**src/rtl/controlador_exploracao.sv**
```systemverilog
// controlador_exploracao
// Sequences one frontier search per novaPosicao request. The request flows
// through these steps:
//   1. Clear the search engine.
//   2. Start the engine with the free sectors enabled.
//   3. Wait for the engine, bounded by a timeout.
//   4. If the first attempt times out, retry once with every sector enabled.
//   5. Hand the destination to navigation with a valid/ready handshake.
//
// Ports
//   clock, reset          : rising-edge clock, synchronous active-high reset
//   novaPosicao           : request pulse; posicaoX/Y and setorBloqueado sampled with it
//   buscaReset            : one-cycle clear pulse to the engine
//   buscaNovoDado         : one-cycle start pulse to the engine
//   buscaEnable           : sector enables to the engine
//   buscaFinalizada       : engine done level
//   buscaDestinoX/Y       : engine result
//   destinoValido/Aceito  : valid/ready toward navigation
//   destinoX/Y            : delivered destination
//   erroTimeout           : sticky flag, both attempts timed out
//   exploracaoCompleta    : sticky flag, engine returned the robot's own cell
//   ocupado               : high whenever the controller is not idle
//
// Optional feature
//   Define CONTROLADOR_EXPLORACAO_ESTATISTICAS_EN to add the saturating
//   counters contadorSucessos and contadorTimeouts.
module controlador_exploracao #(
  parameter int unsigned tamanhoDistancia = 8,
  parameter int unsigned TimeoutCiclos    = 4096
) (
  input  logic                        clock,
  input  logic                        reset,
  input  logic                        novaPosicao,
  input  logic [tamanhoDistancia-1:0] posicaoX,
  input  logic [tamanhoDistancia-1:0] posicaoY,
  input  logic [3:0]                  setorBloqueado,
  output logic                        buscaReset,
  output logic                        buscaNovoDado,
  output logic [3:0]                  buscaEnable,
  input  logic                        buscaFinalizada,
  input  logic [tamanhoDistancia-1:0] buscaDestinoX,
  input  logic [tamanhoDistancia-1:0] buscaDestinoY,
  output logic                        destinoValido,
  input  logic                        destinoAceito,
  output logic [tamanhoDistancia-1:0] destinoX,
  output logic [tamanhoDistancia-1:0] destinoY,
  output logic                        erroTimeout,
  output logic                        exploracaoCompleta,
  output logic                        ocupado
`ifdef CONTROLADOR_EXPLORACAO_ESTATISTICAS_EN
  ,
  output logic [15:0]                 contadorSucessos,
  output logic [15:0]                 contadorTimeouts
`endif
);

  localparam int unsigned larguraContador = $clog2(TimeoutCiclos) + 1;

  localparam logic [2:0] IDLE    = 3'd0;
  localparam logic [2:0] LIMPA   = 3'd1;
  localparam logic [2:0] DISPARO = 3'd2;
  localparam logic [2:0] AGUARDA = 3'd3;
  localparam logic [2:0] ENTREGA = 3'd4;

  logic [2:0]                  estado;
  logic [2:0]                  estadoProximo;
  logic                        retentativaUsada;
  logic                        retentativaProxima;
  logic [larguraContador-1:0]  contador;
  logic [larguraContador-1:0]  contadorProximo;
  logic [tamanhoDistancia-1:0] posX;
  logic [tamanhoDistancia-1:0] posY;
  logic [tamanhoDistancia-1:0] posXProxima;
  logic [tamanhoDistancia-1:0] posYProxima;
  logic [3:0]                  mascara;
  logic [3:0]                  mascaraProxima;

  logic                        buscaResetProximo;
  logic                        buscaNovoDadoProximo;
  logic [3:0]                  buscaEnableProximo;
  logic [tamanhoDistancia-1:0] destinoXProximo;
  logic [tamanhoDistancia-1:0] destinoYProximo;
  logic                        erroTimeoutProximo;
  logic                        exploracaoCompletaProxima;

  logic                        timeoutAtingido;
  logic                        destinoIgualPosicao;

  // Last allowed waiting cycle of the current attempt.
  assign timeoutAtingido     = (contador == larguraContador'(TimeoutCiclos - 1));
  // Engine pointing back at the robot's own cell means nothing is left to explore.
  assign destinoIgualPosicao = (buscaDestinoX == posX) && (buscaDestinoY == posY);

  // Next-state and next-output logic.
  always_comb begin
    estadoProximo             = estado;
    retentativaProxima        = retentativaUsada;
    contadorProximo           = contador;
    posXProxima               = posX;
    posYProxima               = posY;
    mascaraProxima            = mascara;
    buscaEnableProximo        = buscaEnable;
    destinoXProximo           = destinoX;
    destinoYProximo           = destinoY;
    erroTimeoutProximo        = erroTimeout;
    exploracaoCompletaProxima = exploracaoCompleta;

    case (estado)
      IDLE: begin
        if (novaPosicao) begin
          posXProxima               = posicaoX;
          posYProxima               = posicaoY;
          mascaraProxima            = setorBloqueado;
          // A fully blocked mask makes the first attempt pointless.
          retentativaProxima        = &setorBloqueado;
          erroTimeoutProximo        = 1'b0;
          exploracaoCompletaProxima = 1'b0;
          estadoProximo             = LIMPA;
        end
      end

      LIMPA: begin
        // Enables take effect together with the start pulse.
        buscaEnableProximo = retentativaUsada ? 4'b1111 : ~mascara;
        estadoProximo      = DISPARO;
      end

      DISPARO: begin
        contadorProximo = '0;
        estadoProximo   = AGUARDA;
      end

      AGUARDA: begin
        // A result in the timeout cycle still counts as success.
        if (buscaFinalizada) begin
          destinoXProximo = buscaDestinoX;
          destinoYProximo = buscaDestinoY;
          if (destinoIgualPosicao) begin
            exploracaoCompletaProxima = 1'b1;
            estadoProximo             = IDLE;
          end else begin
            estadoProximo = ENTREGA;
          end
        end else if (timeoutAtingido) begin
          if (!retentativaUsada) begin
            retentativaProxima = 1'b1;
            estadoProximo      = LIMPA;
          end else begin
            erroTimeoutProximo = 1'b1;
            estadoProximo      = IDLE;
          end
        end else begin
          // Never wraps: the timeout fires before the counter tops out.
          contadorProximo = contador + larguraContador'(1);
        end
      end

      ENTREGA: begin
        if (destinoAceito) begin
          estadoProximo = IDLE;
        end
      end

      default: begin
        estadoProximo = IDLE;
      end
    endcase

    // Enables are only meaningful while an attempt is live.
    if ((estadoProximo == IDLE) || (estadoProximo == LIMPA)) begin
      buscaEnableProximo = 4'b0000;
    end

    buscaResetProximo    = (estadoProximo == LIMPA);
    buscaNovoDadoProximo = (estadoProximo == DISPARO);
  end

  // State and registered outputs.
  always_ff @(posedge clock) begin
    if (reset) begin
      estado             <= IDLE;
      retentativaUsada   <= 1'b0;
      contador           <= '0;
      posX               <= '0;
      posY               <= '0;
      mascara            <= '0;
      buscaReset         <= 1'b0;
      buscaNovoDado      <= 1'b0;
      buscaEnable        <= 4'b0000;
      destinoValido      <= 1'b0;
      destinoX           <= '0;
      destinoY           <= '0;
      erroTimeout        <= 1'b0;
      exploracaoCompleta <= 1'b0;
      ocupado            <= 1'b0;
    end else begin
      estado             <= estadoProximo;
      retentativaUsada   <= retentativaProxima;
      contador           <= contadorProximo;
      posX               <= posXProxima;
      posY               <= posYProxima;
      mascara            <= mascaraProxima;
      buscaReset         <= buscaResetProximo;
      buscaNovoDado      <= buscaNovoDadoProximo;
      buscaEnable        <= buscaEnableProximo;
      destinoValido      <= (estadoProximo == ENTREGA);
      destinoX           <= destinoXProximo;
      destinoY           <= destinoYProximo;
      erroTimeout        <= erroTimeoutProximo;
      exploracaoCompleta <= exploracaoCompletaProxima;
      ocupado            <= (estadoProximo != IDLE);
    end
  end

`ifdef CONTROLADOR_EXPLORACAO_ESTATISTICAS_EN
  logic eventoSucesso;
  logic eventoTimeout;

  assign eventoSucesso = destinoValido && destinoAceito;
  assign eventoTimeout = (estado == AGUARDA) && !buscaFinalizada &&
                         timeoutAtingido && retentativaUsada;

  // Saturating handshake and timeout counters.
  always_ff @(posedge clock) begin
    if (reset) begin
      contadorSucessos <= 16'h0000;
      contadorTimeouts <= 16'h0000;
    end else begin
      if (eventoSucesso && (contadorSucessos != 16'hFFFF)) begin
        contadorSucessos <= contadorSucessos + 16'd1;
      end
      if (eventoTimeout && (contadorTimeouts != 16'hFFFF)) begin
        contadorTimeouts <= contadorTimeouts + 16'd1;
      end
    end
  end
`endif

endmodule

```
**config.mk**
```make
export PLATFORM = ihp-sg13g2
export DESIGN_NAME = controlador_exploracao
export DESIGN_NICKNAME = d
export VERILOG_FILES = /design/src/rtl/controlador_exploracao.sv
export SDC_FILE = /design/constraint.sdc
export NUM_CORES = 1
export LEC_CHECK = 0
export ABC_AREA = 1
export ABC_CLOCK_PERIOD_IN_PS = 3800
export BUFFER_PORTS_ARGS = -buffer_cell sg13g2_buf_1
export CORE_ASPECT_RATIO = 2
export CORE_MARGIN = 20
export CORE_UTILIZATION = 50
export DETAILED_ROUTE_END_ITERATION = 8
export GPL_ROUTABILITY_DRIVEN = 1
export PLACE_DENSITY_LB_ADDON = 0.05
export SLEW_MARGIN = 20
export SYNTH_ARGS = -nofsm -noshare
export SYNTH_HDL_FRONTEND = slang
export SYNTH_SLANG_ARGS = --single-unit
```
**constraint.sdc**
```tcl
create_clock -name clock -period 3.8 [get_ports clock]
set_input_delay 0.38 -clock clock [delete_from_list [all_inputs] [get_ports clock]]
set_output_delay 0.38 -clock clock [all_outputs]
set_load 0.01 [all_outputs]
```
==> flow_metrics.env <==
export IMPL_setup_viol=0
export IMPL_whs_ps=268.1
export IMPL_worstMarginPinSlew_ps=408.2
export IMPL_start_kind="flop"
export IMPL_r2r_start="contador[0]"
export IMPL_grt_pass1_wl_um=16920
export IMPL_fp_dieW_um=115.0
export IMPL_cts_buffers_inserted=17
export IMPL_r2r_cells=11
export IMPL_ctsHoldBuffers=0
export IMPL_max_freq_ghz=0.4846
export IMPL_clkPwrFrac=0.438
export IMPL_insertion_delay_ps=290
export IMPL_crit_buf_inv=1
export IMPL_grt_overflow=0
export IMPL_area_delta_synth_final_pct=30.41
export IMPL_hp_class="in -> reg"
export IMPL_start_util=0.5260
export IMPL_drv_fanout=1
export IMPL_cpMostUsedCell="nand2_2"
export IMPL_pre_cts_slack_ps=1763
export IMPL_antenna_found_initial=0
export IMPL_reg2reg_slack_ps=1740
export IMPL_power_switching_uw=332.2
export IMPL_power_leakage_nw=248.1
export IMPL_rows=38
export IMPL_grt_usage=0.07358
export IMPL_fin_skew_ps=7.293
export IMPL_rsz0062_at_grt="false"
export IMPL_setup_tns_ps=0
export IMPL_hold_end="destinoY[6]"
export IMPL_clock_sinks=62
export IMPL_htreeDepth=4
export IMPL_cpMaxStageDelayCell="nand4_1"
export IMPL_drv_slew=0
export IMPL_syn_area_per_cell_um2=15.79
export IMPL_synth_cell_types=27
export IMPL_grt_max_degree=17
export IMPL_ctsResizeCount=0
export IMPL_whs_path_depth=3
export IMPL_final_util=0.6859
export IMPL_dpl_hpwl_um=8705
export IMPL_drt_iter0_markers=105
export IMPL_max_cap_viol_count=0
export IMPL_finalHoldViolCount=0
export IMPL_cp_arrival_ps=2230
export IMPL_ys_warn_count=1
export IMPL_syn_inst=356
export IMPL_worstPathMaxFanout=8
export IMPL_nNetsFinal=551
export IMPL_critPathRequiredTime_ps=3960
export IMPL_core_um2=10690
export IMPL_critPathTopFamily="simple AND/OR/NAND/NOR gates"
export IMPL_seqPwrFrac=0.489
export IMPL_synthesis_area_um2=5621
export IMPL_routed_wl_um=10590
export IMPL_period_share=0.5430
export IMPL_violations="max-fanout violations"
export IMPL_diodes=0
export IMPL_fin_crit_ps=2063
export IMPL_die_area_um2=21840
export IMPL_setup_ws_ps=1737
export IMPL_route_detailed_drc=0
export IMPL_status="finished, violations left"
export IMPL_avgViaCountPerCell=5.067
export IMPL_max_stage_delay_ps=390
export IMPL_swShare=0.1698
export IMPL_cts_tree="built"
export IMPL_first_pass_iters=4
export IMPL_grt_pass1_vias=2608
export IMPL_powerDensity_nw_per_um2=266.9
export IMPL_crit_type="reg -> reg"
export IMPL_cts_buffer_depth=2
export IMPL_root_buffer="buf_8"
export IMPL_wire_per_inst_um=20.76
export IMPL_num_vias=2584
export IMPL_comb_power_share=0.072
export IMPL_place_congestion=0.5313
export IMPL_ioPinCount=67
export IMPL_clk_pin_slew_ps=30
export IMPL_vdd_drop_max_mv=2.975
export IMPL_antenna_left=0
export IMPL_intPower_mw=1.624
export IMPL_r2r_end="contador[10]"
export IMPL_worstHoldStart="buscaDestinoY[6]"
export IMPL_ys_flop_type="dfrbpq_1"
export IMPL_post_cts_repair_setup_buffers=0
export IMPL_seq_area_frac_synth=0.5404
export IMPL_path_cells="nand3_1 -> nor3_2 -> nand4_1 -> nor3_2 -> nand4_1 -> nand2_2 -> nand2_2 -> nand2_2 -> buf_1 -> nand2_2 -> a21oi_2"
export IMPL_slew_headroom=0.8372
export IMPL_synth_seq_cells=62
export IMPL_end_kind="flop"
export IMPL_layout_drive_gt1_share=0.08039
export IMPL_die_y_um=189.9
export IMPL_io_buffers=66
export IMPL_taps=0
[per-layer routing]
layer   vias up  GRT usage  routed length [um]
Metal3       83    0.08925                3514
Metal4        0   0.004244                 545
Metal2     1031     0.2133                6530
Metal5        -          0                   0
Metal1     1470          -                   -
[tightest hold or removal path: stages]
cell and delay (ps):
buf_1 70, inv_1 30, a21oi_1 50
[cell families after synthesis]
logic type / share of synthesized area
flops: 0.5404
other cells: 0.001291
compound gates: 0.1688
xor+xnor: 0.03357
buf+inv: 0.08360
simple gates: 0.1724
[layout make-up]
cell class                      count  area, um2
Tie cell                           62      450.0
Sequential cell                    62       3037
Timing Repair Buffer               90      653.2
Inverter                           59      323.0
Clock inverter                      2      10.89
Multi-Input combinational cell    218       2107
Fill cell                         542       3357
Clock buffer                       17      749.3
[per-stage QoR]
| stage | instance area [um2] | power (mW) | instances |
|---|---|---|---|
| global placement | 6570 | 1.103 | 491 |
| global route | 7330 | 2.023 | 510 |
| floorplan | 6064 | 1.062 | 417 |
| finish | 7330 | 1.957 | 510 |
| CTS | 7330 | 1.973 | 510 |
| detailed placement | 6570 | 1.106 | 491 |
[worst max path at each step]
stage           startpoint           end  cells after the start
2_1_floorplan  contador[0]  contador[10]                     11
3_3_place_gp   contador[0]   contador[9]                     11
3_5_place_dp   contador[0]   contador[9]                     11
4_1_cts        contador[0]   contador[9]                     11
5_1_grt        contador[0]   contador[9]                     11
6_report       contador[0]  contador[10]                     11
[flip-flops by register name (all words and copies together), names as in the netlist, 2 cells and up]
register,cells
mascara,4
destinoX,8
buscaEnable,4
destinoY,8
posX,8
estado,2
posY,8
contador,13
[power groups by stage]
stage	logic [mW]	registers, mW	clock network [mW]
global placement	0.139	0.964	0
global route	0.162	0.960	0.901
finish	0.141	0.958	0.858
floorplan	0.0981	0.964	0
detailed placement	0.142	0.965	0
CTS	0.142	0.958	0.873
[synth_stat cells (3+ instances only)]
cell	count	area share
dfrbpq_1	62	0.54
inv_1	58	0.056
o21ai_1	46	0.074
a21oi_1	44	0.071
nor2_1	27	0.035
buf_1	13	0.017
xnor2_1	13	0.034
nand3_1	12	0.019
nand2_1	11	0.014
nor3_1	10	0.016
nand2_2	9	0.017
nand4_1	9	0.017
nor2b_1	8	0.013
a21oi_2	6	0.015
and2_1	5	0.0081
nor3_2	4	0.012
a22oi_1	3	0.0058
nor4_1	3	0.0058
[cells in the final DEF, fill, tap and decap left out]
cell type	instances
a21oi_2	6
a21oi_1	44
nand2_1	11
inv_1	60
nor3_2	4
buf_8	1
inv_2	1
dfrbpq_1	62
nand3_1	12
nor2_1	27
nor2b_2	2
nor4_1	3
xnor2_1	13
tiehi	62
a21o_1	1
nor2_2	2
nor2b_1	8
a22oi_1	3
nand2b_1	1
o21ai_1	46
nand4_1	9
buf_1	90
nand2_2	9
buf_16	16
and2_1	5
and3_1	2
nor3_1	10
Note: power is estimated with default switching activity, not from simulation.
